`src/rtl/mem_cmd_responder_pkg.sv`:
```
// -----------------------------------------------------------------------------
// mem_cmd_responder_pkg
// Shared definitions for the memory-side command responder:
//   - MEM_CMD_WIDTH : width of a MemoryCommand word on the command FIFO
//   - mem_cmd_t     : MemoryCommand layout {address, length, read_not_write}
//   - state_t       : responder FSM encodings (IDLE, WRITE, READ)
// -----------------------------------------------------------------------------
package mem_cmd_responder_pkg;

    localparam int MEM_CMD_WIDTH = 65;

    typedef struct packed {
        logic [31:0] address;         // word address, truncated by the responder
        logic [31:0] length;          // transfer length in words
        logic        read_not_write;  // 1 = read, 0 = write
    } mem_cmd_t;

    typedef enum logic [1:0] {
        ST_IDLE  = 2'd0,
        ST_WRITE = 2'd1,
        ST_READ  = 2'd2
    } state_t;

endpackage : mem_cmd_responder_pkg

```
`src/rtl/mem_resp_return_buf.sv`:
```
// -----------------------------------------------------------------------------
// mem_resp_return_buf
// Synchronous first-word-fall-through FIFO used as the read return buffer.
// The head word is presented on o_data whenever o_valid is high; i_pop on an
// empty buffer is ignored. Pushing into a full buffer without a simultaneous
// pop is illegal and flagged by an assertion (the caller's credit scheme must
// prevent it).
//
// Ports:
//   clk, reset   : clock, asynchronous active-high reset
//   i_push       : write i_push_data at the tail
//   i_push_data  : data to store
//   i_pop        : consume the head word (ignored when empty)
//   o_valid      : buffer not empty
//   o_data       : head word (0 when empty)
//   o_count      : number of stored words
// -----------------------------------------------------------------------------
module mem_resp_return_buf #(
    parameter  int WIDTH = 32,
    parameter  int DEPTH = 4,
    localparam int PTR_W = $clog2(DEPTH),
    localparam int CNT_W = $clog2(DEPTH + 1)
) (
    input  logic             clk,
    input  logic             reset,
    input  logic             i_push,
    input  logic [WIDTH-1:0] i_push_data,
    input  logic             i_pop,
    output logic             o_valid,
    output logic [WIDTH-1:0] o_data,
    output logic [CNT_W-1:0] o_count
);

    logic [WIDTH-1:0] r_mem [DEPTH];
    logic [PTR_W-1:0] r_wr_ptr;
    logic [PTR_W-1:0] r_rd_ptr;
    logic [CNT_W-1:0] r_count;
    logic             w_do_pop;

    assign w_do_pop = i_pop && (r_count != '0);

    // NOTE: sequential state uses non-blocking assignments so every register
    // samples pre-edge values, independent of process ordering.
    always_ff @(posedge clk or posedge reset) begin
        if (reset) begin
            r_wr_ptr <= '0;
            r_rd_ptr <= '0;
            r_count  <= '0;
        end else begin
            if (i_push) begin
                r_wr_ptr <= r_wr_ptr + PTR_W'(1);
            end
            if (w_do_pop) begin
                r_rd_ptr <= r_rd_ptr + PTR_W'(1);
            end
            // Simultaneous push and pop leaves the count unchanged.
            case ({i_push, w_do_pop})
                2'b10:   r_count <= r_count + CNT_W'(1);
                2'b01:   r_count <= r_count - CNT_W'(1);
                default: r_count <= r_count;
            endcase
        end
    end

    // NOTE: storage is deliberately not reset; the pointers and count define
    // which entries are meaningful, and a reset-free array maps onto RAM cells.
    always_ff @(posedge clk) begin
        if (i_push) begin
            r_mem[r_wr_ptr] <= i_push_data;
        end
    end

    assign o_valid = (r_count != '0);
    assign o_data  = o_valid ? r_mem[r_rd_ptr] : '0;
    assign o_count = r_count;

    overflow_check : assert property (@(posedge clk) disable iff (reset)
        !(i_push && !w_do_pop && (r_count == CNT_W'(DEPTH))));

endmodule : mem_resp_return_buf

```
`src/rtl/mem_cmd_responder.sv`:
```
// -----------------------------------------------------------------------------
// mem_cmd_responder
// Memory-side endpoint of the arbiter command protocol. Executes MemoryCommand
// words against a single-port synchronous SRAM: write commands sink words from
// the write FIFO into the SRAM, read commands issue SRAM reads and return the
// data through a credit-controlled FWFT return buffer.
//
// Optional feature: define MEM_CMD_RESPONDER_STATS_EN to add the wrapping
// 32-bit counters stat_cmds, stat_wr_words and stat_rd_words.
//
// Ports:
//   clk, reset                   : memory clock, async active-high reset
//   cmd_ready/enable/data        : command handshake (65-bit MemoryCommand)
//   write_ready/enable/data      : write-word handshake
//   read_ready/enable/data       : read-word handshake (responder is source)
//   mem_addr, mem_wr_en,
//   mem_wr_data, mem_rd_en,
//   mem_rd_data                  : SRAM interface
//   busy                         : not IDLE, or reads in flight / buffered
//   stat_*                       : statistics (MEM_CMD_RESPONDER_STATS_EN only)
// -----------------------------------------------------------------------------
module mem_cmd_responder
    import mem_cmd_responder_pkg::*;
#(
    parameter int MEM_WIDTH    = 32,
    parameter int ADDR_WIDTH   = 18,
    parameter int READ_LATENCY = 2,   // >= 1
    parameter int RD_BUF_DEPTH = 4    // power of 2, >= READ_LATENCY + 1
) (
`ifdef MEM_CMD_RESPONDER_STATS_EN
    output logic [31:0]            stat_cmds,
    output logic [31:0]            stat_wr_words,
    output logic [31:0]            stat_rd_words,
`endif
    input  logic                     clk,
    input  logic                     reset,
    output logic                     cmd_ready,
    input  logic                     cmd_enable,
    input  logic [MEM_CMD_WIDTH-1:0] cmd_data,
    output logic                     write_ready,
    input  logic                     write_enable,
    input  logic [MEM_WIDTH-1:0]     write_data,
    input  logic                     read_ready,
    output logic                     read_enable,
    output logic [MEM_WIDTH-1:0]     read_data,
    output logic [ADDR_WIDTH-1:0]    mem_addr,
    output logic                     mem_wr_en,
    output logic [MEM_WIDTH-1:0]     mem_wr_data,
    output logic                     mem_rd_en,
    input  logic [MEM_WIDTH-1:0]     mem_rd_data,
    output logic                     busy
);

    localparam int CNT_W = $clog2(RD_BUF_DEPTH + 1);

    state_t                  r_state;
    state_t                  w_next_state;
    mem_cmd_t                w_cmd;
    logic [ADDR_WIDTH-1:0]   r_addr;       // next address to write/read
    logic [ADDR_WIDTH-1:0]   r_wr_addr;    // address of the registered write strobe
    logic [31:0]             r_remaining;
    logic                    r_mem_wr_en;
    logic [MEM_WIDTH-1:0]    r_mem_wr_data;
    logic [READ_LATENCY-1:0] r_rd_pipe;    // one tag per read in flight
    logic [CNT_W-1:0]        w_inflight;
    logic [CNT_W-1:0]        w_buf_count;
    logic [CNT_W-1:0]        w_used;
    logic                    w_credit_ok;
    logic                    w_cmd_hs;
    logic                    w_wr_hs;
    logic                    w_rd_issue;
    logic                    w_ret_push;
    logic                    w_unused_addr_bits;

    assign w_cmd = cmd_data;
    // Upper command address bits are dropped by design.
    assign w_unused_addr_bits = ^w_cmd.address[31:ADDR_WIDTH];

    assign w_cmd_hs   = cmd_enable && cmd_ready;
    assign w_wr_hs    = write_enable && write_ready;
    assign w_rd_issue = mem_rd_en;
    assign w_ret_push = r_rd_pipe[READ_LATENCY-1];

    // NOTE: every combinational output gets a default before the case so no
    // path leaves it unassigned (which would infer a latch); blocking '=' is
    // correct here because later statements must see earlier results.
    always_comb begin
        w_inflight = '0;
        for (int i = 0; i < READ_LATENCY; i++) begin
            w_inflight = w_inflight + CNT_W'(r_rd_pipe[i]);
        end
    end

    // Credit uses only registered counts, so a pop frees credit one cycle later.
    assign w_used      = w_inflight + w_buf_count;
    assign w_credit_ok = (w_used < CNT_W'(RD_BUF_DEPTH));

    always_ff @(posedge clk or posedge reset) begin
        if (reset) begin
            r_state <= ST_IDLE;
        end else begin
            r_state <= w_next_state;
        end
    end

    always_comb begin
        w_next_state = r_state;
        cmd_ready    = 1'b0;
        write_ready  = 1'b0;
        mem_rd_en    = 1'b0;
        unique case (r_state)
            ST_IDLE: begin
                cmd_ready = !reset;
                if (cmd_enable && !reset && (w_cmd.length != 32'd0)) begin
                    w_next_state = w_cmd.read_not_write ? ST_READ : ST_WRITE;
                end
            end
            ST_WRITE: begin
                write_ready = 1'b1;
                if (write_enable && (r_remaining == 32'd1)) begin
                    w_next_state = ST_IDLE;
                end
            end
            ST_READ: begin
                mem_rd_en = w_credit_ok;
                if (w_credit_ok && (r_remaining == 32'd1)) begin
                    w_next_state = ST_IDLE;
                end
            end
            default: w_next_state = ST_IDLE;
        endcase
    end

    always_ff @(posedge clk or posedge reset) begin
        if (reset) begin
            r_addr        <= '0;
            r_wr_addr     <= '0;
            r_remaining   <= '0;
            r_mem_wr_en   <= 1'b0;
            r_mem_wr_data <= '0;
            r_rd_pipe     <= '0;
        end else begin
            r_mem_wr_en <= w_wr_hs;
            r_rd_pipe   <= (r_rd_pipe << 1) | READ_LATENCY'(w_rd_issue);
            if (w_cmd_hs) begin
                r_addr      <= w_cmd.address[ADDR_WIDTH-1:0];
                r_remaining <= w_cmd.length;
            end else if (w_wr_hs) begin
                r_wr_addr     <= r_addr;
                r_mem_wr_data <= write_data;
                r_addr        <= r_addr + ADDR_WIDTH'(1);
                r_remaining   <= r_remaining - 32'd1;
            end else if (w_rd_issue) begin
                r_addr      <= r_addr + ADDR_WIDTH'(1);
                r_remaining <= r_remaining - 32'd1;
            end
        end
    end

    // The registered write strobe fires in the cycle after the last write
    // handshake, when the FSM is IDLE, so it never overlaps READ addressing.
    assign mem_addr    = (r_state == ST_READ) ? r_addr : r_wr_addr;
    assign mem_wr_en   = r_mem_wr_en;
    assign mem_wr_data = r_mem_wr_data;

    mem_resp_return_buf #(
        .WIDTH (MEM_WIDTH),
        .DEPTH (RD_BUF_DEPTH)
    ) u_return_buf (
        .clk         (clk),
        .reset       (reset),
        .i_push      (w_ret_push),
        .i_push_data (mem_rd_data),
        .i_pop       (read_ready),
        .o_valid     (read_enable),
        .o_data      (read_data),
        .o_count     (w_buf_count)
    );

    assign busy = (r_state != ST_IDLE) || (r_rd_pipe != '0) || (w_buf_count != '0);

`ifdef MEM_CMD_RESPONDER_STATS_EN
    always_ff @(posedge clk or posedge reset) begin
        if (reset) begin
            stat_cmds     <= '0;
            stat_wr_words <= '0;
            stat_rd_words <= '0;
        end else begin
            if (w_cmd_hs) begin
                stat_cmds <= stat_cmds + 32'd1;
            end
            if (w_wr_hs) begin
                stat_wr_words <= stat_wr_words + 32'd1;
            end
            if (read_enable && read_ready) begin
                stat_rd_words <= stat_rd_words + 32'd1;
            end
        end
    end
`endif

endmodule : mem_cmd_responder

```
`config.mk`:
```
export PLATFORM = asap7
export DESIGN_NAME = mem_cmd_responder
export DESIGN_NICKNAME = d
export VERILOG_FILES = /design/src/rtl/mem_cmd_responder_pkg.sv /design/src/rtl/mem_resp_return_buf.sv /design/src/rtl/mem_cmd_responder.sv
export SDC_FILE = /design/constraint.sdc
export NUM_CORES = 1
export LEC_CHECK = 0
export CORE_MARGIN = 2
export CORE_UTILIZATION = 55
export CORNER = BC
export DETAILED_ROUTE_END_ITERATION = 10
export DONT_BUFFER_PORTS = 1
export HOLD_SLACK_MARGIN = 8.0
export MAX_ROUTING_LAYER = M5
export PLACE_DENSITY = 0.8
export REMOVE_ABC_BUFFERS = 1
export SLEW_MARGIN = 10
export SYNTH_ARGS = -nofsm -noshare
export SYNTH_HDL_FRONTEND = slang
export SYNTH_SLANG_ARGS = --single-unit
```
`constraint.sdc`:
```
# times in ps, capacitances in fF
create_clock -name clk -period 444 [get_ports clk]
set_input_delay 22.2 -clock clk [delete_from_list [all_inputs] [get_ports clk]]
set_output_delay 22.2 -clock clk [all_outputs]
set_load 1 [all_outputs]
```
# Word level (Yosys, flattened, before mapping)
# Memory sizes are Yosys's and may differ from the RTL's.
# Index checks and enable logic that the tools add are counted.
[word_totals]
ff_bits = 112
word_cells = 68
n_memories = 1
out_inout_bits = 88
ramBits = 128
[mem_list]
columns = ["name", "words", "width", "rd", "rd_clocked_by_memory_dff", "write_ports", "line_no", "source"]
rows = [
  ["u_return_buf.r_mem", 4, 32, 1, 0, 1, "mem_resp_return_buf.sv:34", "logic [WIDTH-1:0] r_mem [DEPTH];"],
]
[classes]
bitwise = 2
order_cmp = 1
n_mux = 19
add_sub_neg = 8
eq_ne = 8
reduce_logical = 19
[op_table]
columns = ["cell", "n"]
rows = [
  ["$mux 32", 4],
  ["$mux 18", 4],
  ["$eq 32x1->1 const B", 1],
  ["$reduce_bool 32->1", 1],
  ["$sub 32x1->32 const B", 1],
  ["$add 18x1->18 const B", 1],
  ["$mux 2", 4],
  ["$logic_and 1x1->1", 7],
  ["$ne 2x2->1 const B", 3],
  ["$pmux 2 s3", 1],
  ["$pmux 3 s2", 1],
  ["$reduce_bool 2->1", 3],
  ["$reduce_bool 3->1", 2],
  ["$mux 1", 5],
  ["$add 2x1->2 const B", 2],
  ["$eq 2x1->1 const B", 2],
  ["$eq 2x2->1 const B", 2],
  ["$add 2x3->3", 1],
  ["$add 3x1->3 const B", 1],
  ["$lt 3x3->1 const B", 1],
  ["$reduce_and 3->1", 1],
  ["$sub 3x1->3 const B", 1],
  ["$add 1x1->2", 1],
  ["$logic_not 2->1", 1],
  ["other kinds (5)", 6],
]

# Logic depth before layout (Yosys ltp)
# Gate-level depths: netlist of run 1.
[logic_depth]
ltp_word = 7
ltp_mapped = 9

# By module
# From an unflattened synthesis of run 1, not the netlist that was laid out.
[unflattened]
cells_unflattened = 1381
hier_area_um2 = 182.352
[by_module_without_submodules]
columns = ["module", "instances", "cells_per_inst", "area_each_um2"]
rows = [
  ["mem_resp_return_buf", 1, 759, 95.470],
  ["mem_cmd_responder", 1, 622, 86.882],
]

# Worst setup path before layout of run 1
# No wires, ideal clock.
[synth_timing]
path_type = "input to register"
from = "input port reset"
to = "register r_remaining[21]"
path_buffers = 2
setup_ps = 14.9
slack_ps = 32.1
cell_stages = 5
required_time_ps = 429.1
t_arrival_ps = 397.0
path_cell_list = "INVx1 -> AND4x2 -> BUFx3 -> BUFx2 -> AO221x1"
[synth_via]
elab_chain_cells = 4
[synth_lines]
columns = ["item", "line_no", "source"]
rows = [
  ["start, declared", "mem_cmd_responder.sv:36", "input logic reset,"],
  ["$logic_not 1->1 (no line) (*)", "n/a", ""],
  ["$mux 1 (*)", "mem_cmd_responder.sv:111", "unique case (r_state)"],
  ["$logic_and 1x1->1 (*)", "mem_cmd_responder.sv:79", "assign w_cmd_hs = cmd_enable && cmd_ready;"],
  ["$reduce_bool 3->1 (no line) / $mux 32 (equally long branches)", "n/a", ""],
  ["end signal, assigned", "mem_cmd_responder.sv:147", "r_remaining <= w_cmd.length;"],
  ["end signal, assigned", "mem_cmd_responder.sv:152", "r_remaining <= r_remaining - 32'd1;"],
  ["end signal, assigned", "mem_cmd_responder.sv:155", "r_remaining <= r_remaining - 32'd1;"],
  ["end, declared", "mem_cmd_responder.sv:61", "logic [31:0] r_remaining;"],
]
# Every way passes the cells marked *; elsewhere a longest branch is shown, timed or not.
# A chain may end at the register's enable or synchronous reset.

# Final worst setup path of run 1
[layout_timing]
from = "register r_state[0]"
to = "register r_remaining[28]"
[layout_via]
elab_chain_cells = 5
[layout_lines]
columns = ["item", "line_no", "source"]
rows = [
  ["start, declared", "mem_cmd_responder.sv:56", "state_t r_state;"],
  ["start signal, assigned", "mem_cmd_responder.sv:102", "r_state <= w_next_state;"],
  ["$eq 2x1->1", "mem_cmd_responder.sv:111", ""],
  ["$mux 1", "mem_cmd_responder.sv:111", ""],
  ["$logic_and 1x1->1", "mem_cmd_responder.sv:80", "assign w_wr_hs = write_enable && write_ready;"],
  ["$mux 32", "mem_cmd_responder.sv:148", "end else if (w_wr_hs) begin"],
  ["$mux 32", "mem_cmd_responder.sv:145", "if (w_cmd_hs) begin"],
]
# Parallel ways exist; a longest one is shown, timed or not.

==> results.md, run 1 <==
* Total GRT Usage at 0.1327
* Setup TNS at 0 ps
* Gpl congestion at 0.6184
* DIE WIDTH at around 22 um
* Cells after Synth at approximately 1.3k
* Pwr Total at between 5 and 6 mW
* VDD IR max at 5.751 mV
* Worst Hold End: r_remaining[24]$_DFFE_PP0P_
* Port-buffer cells at 0
* Slew at the pin with the worst max-slew slack at 206.1 ps
* Starting Density at 0.5591
* Pre-Repair DR Iteration Count at 6
* WP data required at 505 ps
* Final setup violation count at 0
* Reg-to-reg setup timing slack at 59 ps
* # rows at 66
* Max_slew headroom at 0.3559
* First-pass GRT wire length at roughly 6500 um
* Drt total wl at roughly 5400 um
* Worst setup EP type: flop
* Max Cap Viol at 0
* CTS Buf Count at 28
* Wire per inst at 2.460 um
* HP Start: cmd_data[25]
* Worst-path fanout max at slightly above 60
* Synth async-reset ratio at 0.4667
* Worst hold slack at ~12 ps
* Post-synth top area share at 0.2377
* Top cells by count, synth: 151 x INVx1, 139 x NOR2x1, 134 x AO21x1
* Vias in the first global route at 12.37k
* DRT antenna net count at 0
* Leading area contributor after synthesis: DFFASRHQNx1
* Vias/cell at 7.324
* Setup Crit Path Kind: reg -> reg
* DRT iter0 DRCs at 403
* CTS root buf: BUFx4
* Max Slew Vio Count at 0
* Design area at roughly 240 um^2
* Placed Instance Area at 181.3 um^2
* WHS Path Cells at 6
* Synth-to-layout area growth at 32.89%
* DPL Wire Length at 2541 um
* Area contributors post-synth: DFFASRHQNx1 24%, DFFHQNx1 21%, NOR2x1 6.8%, AO21x1 6.6%, NAND2x1 5.0%
* Fin crit period at 385.1 ps
* Data arrival, critical path at 447 ps
* Largest net degree at the start of global routing at between 100 and 150
* Worst-path clk slew at 13 ps
* Leak at 133.3 nW
* Placed insts at 1485
* Peak Freq at 2596 MHz
* Status: complete, no violations
* CP startpoint kind: flop
* Distinct cells, synth at 49
* Io pins at 222
* Post-Route Utilization at 0.7431
* Post-synthesis sequential area ratio at 0.4466
* Setup Buffers After CTS at 0
* Post-Layout Cell Count at 2202
* RSZ-0062 raised after global routing: false
* Syn Area/Cell at roughly 0.14 um^2
* Worst R2R Start: r_state[0]$_DFFE_PP0P_
* Clock Skew at 5.669 ps
* YS warnings at 1
* Clock latency on the worst-skew pair at about 76 ps
* Pwr dens at between 20000 and 25000 nW/um^2
* Nets at 2184
* Die Y at 22.02 um
* CTS Sinks at 240
* H-Tree Depth at 1
* Setup WS pre-CTS at 110.3 ps
* Global route total overflow at 0
* Worst R2R Path Depth at 6
* Core area at 319.5 um^2
* Type of the most critical hold path: in -> reg
* FF+latch count, synth at 240
* Cell area after synthesis at 178.6 um^2
* Vias at 16.13k
* Max Buffers Root-to-Sink at 3
* CTS tree: built
* Final hold viol count at 0
* DRC violations left at 0
* Reg2reg end: r_remaining[28]$_DFFE_PP0P_
* Die ar. at 484.9 um^2
* Share of layout cells above drive strength 1 at 0.4889
* Final setup margin at around 59 ps
* Fin crit share at 0.8674
* Most frequent cell after synthesis: INVx1
* Most used DFF post-synth: DFFHQNx1
* Antenna fix cells at 0
==> critical path, cell delays in order (launching register included) <==
cell and delay [ps]:
DFFASRHQNx1 82, OR3x4 83, NAND3x2 75, AND4x1 46
AO221x1 19, BUFx2 14, BUFx2 12
==> metal layers <==
layer  wire, um  GRT usage
M7            0          -
M6            0          -
M5          289    0.03320
M4          841    0.03701
M3         2743     0.2064
M2         1542     0.2210
==> state kept, by name, summed over array words and instances (netlist names) <==
name,cells
r_addr,18
r_wr_addr,18
mem_wr_data,32
r_rd_pipe,2
mem_wr_en,1
r_remaining,32
u_return_buf.r_wr_ptr,2
u_return_buf.r_mem,128
u_return_buf.r_rd_ptr,2
r_state,2
u_return_buf.o_count,3
==> cells by family after synthesis <==
logic type               after synthesis  share of synthesized area
flip-flops                           240                     0.4466
other                                  1                  0.0002449
buffers and inverters                248                    0.08113
adder cells (fa/ha/maj)                1                  0.0007346
XOR/XNOR                               9                   0.008080
AO/OA/AOI/OAI                        393                     0.2420
AND/OR/NAND/NOR                      430                     0.2212
==> report_power, final <==
part	leakage, nW	internal, mW	total, mW	switching (mW)
Combinational	93.5	1.44	2.62	1.18
Clock	6.32	0.408	0.717	0.309
Sequential	33.5	1.52	1.93	0.413
==> how the worst max path moves through the flow <==
stage                            from                           to  slack [ps]  cells past startpoint
2_1_floorplan                   reset  r_remaining[15]$_DFFE_PP0P_           5                      4
3_3_place_gp   r_state[0]$_DFFE_PP0P_  r_remaining[28]$_DFFE_PP0P_         113                      4
3_5_place_dp   r_state[0]$_DFFE_PP0P_  r_remaining[28]$_DFFE_PP0P_         110                      4
4_1_cts        r_state[0]$_DFFE_PP0P_   r_remaining[8]$_DFFE_PP0P_          93                      5
5_1_grt        r_state[0]$_DFFE_PP0P_  r_remaining[28]$_DFFE_PP0P_          62                      6
6_report       r_state[0]$_DFFE_PP0P_  r_remaining[28]$_DFFE_PP0P_          59                      6
==> what timing repair did <==
action	CTS	global route
endpoints found under the hold margin	347	203
gates resized for setup	0	0
hold buffers	309	358
==> cells in the final DEF, fill, tap and decap left out, drive strengths merged, types with 13 or more instances in the layout <==
| master | synthesis | final |
|---|---|---|
| DFFASRHQN | 112 | 112 |
| INV | 151 | 156 |
| AOI21 | 28 | 28 |
| OA211 | 76 | 76 |
| AND2 | 37 | 37 |
| NAND2 | 103 | 103 |
| AO22 | 19 | 19 |
| NOR2 | 139 | 139 |
| AO221 | 13 | 13 |
| TIEHI | 1 | 112 |
| BUF | 97 | 729 |
| OR2 | 48 | 48 |
| AND3 | 35 | 35 |
| AO21 | 134 | 134 |
| AND4 | 15 | 15 |
| OR5 | 15 | 15 |
| DFFHQN | 128 | 128 |
| OA21 | 79 | 79 |
| OR3 | 13 | 13 |
==> layout make-up <==
cell class                 count  area [um^2]
clock buffer                  45        7.086
clock inverter                 5       0.3791
fill                        1082        82.09
inverter                     151        6.619
multi-input combinational    833        84.37
sequential                   240        79.78
tap                          132        3.849
tie                          112        4.899
timing repair buffer         684        50.40
No activity file was read; power rests on OpenSTA's default activity.
==> run 2: changes to the inputs <==
--- a/config.mk
+++ b/config.mk
@@ -5,6 +5,7 @@
 export SDC_FILE = /design/constraint.sdc
 export NUM_CORES = 1
 export LEC_CHECK = 0
+export CORE_ASPECT_RATIO = 1.5
 export CORE_MARGIN = 2
 export CORE_UTILIZATION = 55
 export CORNER = BC
==> constraint.sdc (replaced) <==
# times in ps, capacitances in fF
create_clock -name clk -period 444 [get_ports clk]
set_input_delay 88.8 -clock clk [delete_from_list [all_inputs] [get_ports clk]]
set_output_delay 88.8 -clock clk [all_outputs]
set_load 1 [all_outputs]
==> run 2 against run 1 <==
Worst setup slack got worse by 13 ps; non-clock buffer count fell by 671; register-to-register slack improved by 31 ps; via count fell by 29%; combinational power fell by 23%; clock power fell by 20%; sequential share of layout area rose by 9.0 points; utilization fell by 16 points; count of clock-buffer cells in the layout fell by 26; first-iteration DRC count fell by 23%; flip-flop and latch count did not move; largest power group unchanged; highest routed layer unchanged.
==> results.md, run 2 (same netlist as run 1, synthesis figures left out) <==
* Status: complete, no violations
* Largest net degree at the start of global routing at 130
* Max_slew headroom at 0.4055
* Final setup margin at 45.54 ps
* CTS Sinks at 240
* RSZ-0062 raised after global routing: false
* Type of the most critical hold path: in -> reg
* WP data required at 355 ps
* VDD IR max at 8.320 mV
* Share of layout cells above drive strength 1 at 0.2283
* Max Slew Vio Count at 0
* Setup Buffers After CTS at 0
* Data arrival, critical path at around 310 ps
* P_int at 2.860 mW
* DPL Wire Length at roughly 2600 um
* Max reg flops at about 130
* Vias at 11.46k
* Pre-Repair DR Iteration Count at 4
* Core area at 320.0 um^2
* CTS Buf Count at 13
* Antenna fix cells at 0
* Clock latency on the worst-skew pair at approximately 64 ps
* Worst R2R Path Depth at 6
* Post-Layout Cell Count at 1533
* Placed Instance Area at 181.9 um^2
* Pwr dens at 23930 nW/um^2
* Filler cell count at about 1.6k
* Resize count post-CTS at 0
* Fin crit share at 0.8974
* Combinational power share at 0.450
* Most frequent cells in the layout: 150 x INVx1, 139 x NOR2x1, 134 x AO21x1
* Fin crit period at 398.5 ps
* Placed insts at 1510
* Total GRT Usage at 0.1136
* Worst-path clk slew at 18 ps
* First-pass GRT wire length at roughly 5500 um
* Gpl congestion at between 0.6 and 0.7
* Reg area at 79.78 um^2
* Die ar. at 487.9 um^2
* WHS Path Cells at 1
* DIE WIDTH at roughly 19 um
* Worst-path fanout max at 34
* Vias in the first global route at 10.30k
* Synth-to-layout area growth at 4.758%
* Leak at 99.91 nW
* Global route total overflow at 0
* Top reg by flops: u_return_buf.r_mem
* Nets at 1498
* CTS root buf: BUFx8
* Die Y at 26.07 um
* Switching Share at 0.3612
* Io pins at 222
* Clock power share at 0.129
* Max Cap Viol at 0
* Port-buffer cells at 0
* Max Buffers Root-to-Sink at 3
* Seq pwr share at 0.421
* Most common cell after layout, fill and taps aside: INVx1
* DRT antenna net count at 0
* Setup Crit Path Kind: reg -> out
* Worst setup EP type: output pin
* # rows at 81
* Drt total wl at 3690 um
* CTS Hold Bufs at 0
* P_sw at 1.617 mW
* H-Tree Depth at 1
* DRT iter0 DRCs at a little over 300
* Clock Skew at 7.316 ps
* Design area at 187.1 um^2
* Vias/cell at 7.477
* Final hold viol count at 0
* Final setup violation count at 0
* Peak Freq at 2510 MHz
* CTS tree: built
* Starting Density at 0.5582
* Setup WS pre-CTS at 108.5 ps
* Slew at the pin with the worst max-slew slack at between 150 and 200 ps
* DRC violations left at 0
* Area of the multi-input gates at around 84 um^2
* Setup TNS at 0 ps
* CP startpoint kind: flop
* Wire per inst at 2.407 um
## run 2: changes by cell type in the layout (fill, tap and decap cells not counted), moves of 2 or more
cell     change
BUFx16f     +11
BUFx2      -671
BUFx3        -7
BUFx4        -3
BUFx4f       -4
BUFx6f       +2
BUFx8       -25
INVx3        -3
## run 2: path summary, 6_finish.rpt
path	from	endpoint	slack, ps
min in group asynchronous	reset	r_addr[13]$_DFFE_PP0P_	36
hold reg to reg	r_wr_addr[0]$_DFFE_PP0P_	r_wr_addr[0]$_DFFE_PP0P_	41
hold / removal	mem_rd_data[31]	u_return_buf.r_mem[1][31]$_DFFE_PP_	24
setup / recovery	u_return_buf.r_rd_ptr[0]$_DFFE_PP0P_	read_data[26]	46
max in group asynchronous	reset	r_remaining[5]$_DFFE_PP0P_	352
setup reg to reg	r_state[1]$_DFFE_PP0P_	r_remaining[8]$_DFFE_PP0P_	90
## run 2: stage by stage
stage	power, mW	util	hold slack [ps]
finish	4.478	0.5847	24.12
floorplan	3.779	-	39.91
global route	4.637	0.5847	19.73
CTS	4.495	0.5837	22.86
detailed placement	3.930	0.5682	41.26
global placement	3.899	0.5682	40.94
## run 2: layout make-up
type                    instances  share of cell area
multi-input cells             833              0.4509
flip-flops and latches        240              0.4263
inverters                     151             0.03537
tie cells                     112             0.02618
well taps                     162             0.02524
clock buffers                  19             0.02485
repair buffers                 13            0.009505
clock inverters                 3            0.001636
## run 2: worst max-delay path, cell delays in order, from the launching register on
cell         delay [ps]
DFFASRHQNx1          40
BUFx3                33
INVx1                76
OA211x2              63
OA21x2               19
## run 2: power by group through the flow
stage	registers (mW)	logic, mW	clock network (mW)
final	1.89	2.02	0.576
after global routing	1.91	2.12	0.604
after CTS	1.89	2.03	0.580
after detailed placement	1.91	2.02	0
after global placement	1.90	2.00	0
after floorplan	1.95	1.83	0
## run 2: layer usage
metal	track usage	routed length, um	up-vias
M1	-	-	4438
M2	0.1789	1202	6223
M3	0.1706	1723	690
M4	0.05213	576	112
M5	0.02758	187	0
M6	-	0	0
M7	-	0	-
==> run 3: changes to the inputs <==
==> constraint.sdc (replaced) <==
# times in ps, capacitances in fF
create_clock -name clk -period 444 [get_ports clk]
set_input_delay 88.8 -clock clk [delete_from_list [all_inputs] [get_ports clk]]
set_output_delay 88.8 -clock clk [all_outputs]
set_load 0.5 [all_outputs]
==> run 3 against run 2 <==
Critical path type unchanged; largest cell class unchanged; count of clock-buffer cells in the layout down 1; critical endpoint is now read_data[4]; wire length rose by 1.4%; combinational power hardly changed; worst setup slack improved by 7.9 ps.
==> results.md, run 3 (same netlist as run 1, synthesis figures left out) <==
* Pwr dens at 23840 nW/um^2
* Die Y at 26.07 um
* Stages on the worst setup path at 4
* DRT antenna net count at 0
* Filler cell count at 1570
* P_sw at 1.580 mW
* Drt total wl at 3743 um
* Nets at between 1k and 1.5k
* Io pins at 222
* Status: complete, no violations
* DIE WIDTH at 18.71 um
* CTS tree: built
* Buf/Inv on CP at 1
* Worst path cell trace: BUFx6f > NAND2x1 > OA211x2 > OA21x2
* Clock latency on the worst-skew pair at 63 ps
* Fin crit period at 390.6 ps
* DRC violations left at 0
* WP data required at 355 ps
* CTS root buf: BUFx8
* Fin crit share at 0.8797
* Leak at between 90 and 100 nW
* Global route total overflow at 0
* Clock Skew at 6.036 ps
* Peak Freq at roughly 2600 MHz
* Slew at the pin with the worst max-slew slack at about 280 ps
* End of the critical path: read_data[4]
* Reg2reg end: r_remaining[8]$_DFFE_PP0P_
* Synth-to-layout area growth at 4.612%
* Final hold viol count at 0
* Starting Density at 0.5582
* Switching Share at 0.3546
* Die ar. at between 400 and 500 um^2
* Pre-Repair DR Iteration Count at 4
* Max Buffers Root-to-Sink at 3
* Pwr Total at 4.455 mW
* Setup Buffers After CTS at 0
* Vias at roughly 12k
* Share of layout cells above drive strength 1 at 0.2268
* Seq pwr share at 0.424
* Max reg flops at ~130
* Vias/cell at roughly 7.6
* Worst-path fanout max at 128
* Max_slew headroom at 0.1327
* Combinational power share at 0.446
* VDD IR max at 7.780 mV
* P_int at between 2 and 3 mW
* Placed Instance Area at 181.9 um^2
* CTS Hold Bufs at 0
* Max Cap Viol at 0
* Total GRT Usage at 0.1157
* Worst setup EP type: output pin
* Resize count post-CTS at 0
* Slowest-stage cell, CP: DFFASRHQNx1
* Top reg by flops: u_return_buf.r_mem
* Largest net degree at the start of global routing at 129
* Most frequent cells in the layout: 152 x INVx1, 139 x NOR2x1, 134 x AO21x1
* Data arrival, critical path at roughly 300 ps
* Worst R2R Path Depth at 6
* CTS Sinks at 240
* RSZ-0062 raised after global routing: false
* # rows at 81
* CP Launch Point: u_return_buf.r_rd_ptr[1]$_DFFE_PP0P_
* DRT iter0 DRCs at ~320
* Worst R2R Start: r_state[1]$_DFFE_PP0P_
* Antenna fix cells at 0
* Clock power share at 0.130
* Final setup violation count at 0
* Setup Crit Path Kind: reg -> out
* Vias in the first global route at between 10k and 15k
* First-pass GRT wire length at about 5600 um
* Type of the most critical hold path: in -> reg
* Crit path largest cell delay at 48 ps
* Design area at 186.9 um^2
* Most common cell after layout, fill and taps aside: INVx1
* Max Slew Vio Count at 0
* Port-buffer cells at 0
* CTS Buf Count at 13
* Worst-path clk slew at 17 ps
* DPL Wire Length at 2615 um
* Core area at 320.0 um^2
* CP startpoint kind: flop
* Gpl congestion at 0.6177
* Reg-to-reg setup timing slack at 92 ps
* CP delay by family, top: flip-flops
* Wire per inst at 2.442 um
* H-Tree Depth at 1
[run 3: cell types whose count changed in the layout (fill, tap and decap cells not counted), sizes merged]
cell,change
INV,+1
BUF,-1
[run 3: area by class of cell]
cell class | instances | area (um^2) | area share
Clock buffer | 18 | 4.666 | 0.02497
Clock inverter | 4 | 0.3208 | 0.001716
Inverter | 151 | 6.619 | 0.03542
Multi-Input combinational cell | 833 | 84.37 | 0.4515
Sequential cell | 240 | 79.78 | 0.4269
Tap cell | 162 | 4.724 | 0.02528
Tie cell | 112 | 4.899 | 0.02622
Timing Repair Buffer | 13 | 1.487 | 0.007958
[run 3: worst min path at each step]
stage	startpoint	to	cells past startpoint
finish	mem_rd_data[5]	u_return_buf.r_mem[2][5]$_DFFE_PP_	1
global placement	r_wr_addr[7]$_DFFE_PP0P_	r_wr_addr[7]$_DFFE_PP0P_	1
floorplan	r_wr_addr[6]$_DFFE_PP0P_	r_wr_addr[6]$_DFFE_PP0P_	1
CTS	mem_rd_data[5]	u_return_buf.r_mem[2][5]$_DFFE_PP_	1
detailed placement	r_wr_addr[9]$_DFFE_PP0P_	r_wr_addr[9]$_DFFE_PP0P_	1
global route	mem_rd_data[5]	u_return_buf.r_mem[0][5]$_DFFE_PP_	1
[run 3: routing by layer]
| layer | wire, um | GRT usage | up-vias |
|---|---|---|---|
| M4 | 624 | 0.05406 | 113 |
| M5 | 185 | 0.02766 | 0 |
| M3 | 1759 | 0.1796 | 773 |
| M2 | 1173 | 0.1746 | 6315 |
| M1 | - | - | 4438 |
| M6 | 0 | - | 0 |
| M7 | 0 | - | - |
[run 3: per-stage QoR]
step	instances	hold slack (ps)	setup slack (ps)	utilization	setup TNS, ps
floorplan	1336	39.91	-61.96	-	-3463
global placement	1511	40.95	109.7	0.5683	0
detailed placement	1511	41.25	106.0	0.5683	0
CTS	1533	23.38	59.19	0.5839	0
global route	1533	21.21	49.94	0.5839	0
finish	1533	25.20	53.40	0.5839	0
[run 3: power by group through the flow]
| stage | Combinational, mW | Sequential (mW) | Clock [mW] |
|---|---|---|---|
| after floorplan | 1.79 | 1.95 | 0 |
| after global placement | 1.96 | 1.90 | 0 |
| after detailed placement | 1.98 | 1.91 | 0 |
| after CTS | 1.99 | 1.89 | 0.584 |
| after global routing | 2.09 | 1.91 | 0.608 |
| final | 1.99 | 1.89 | 0.578 |
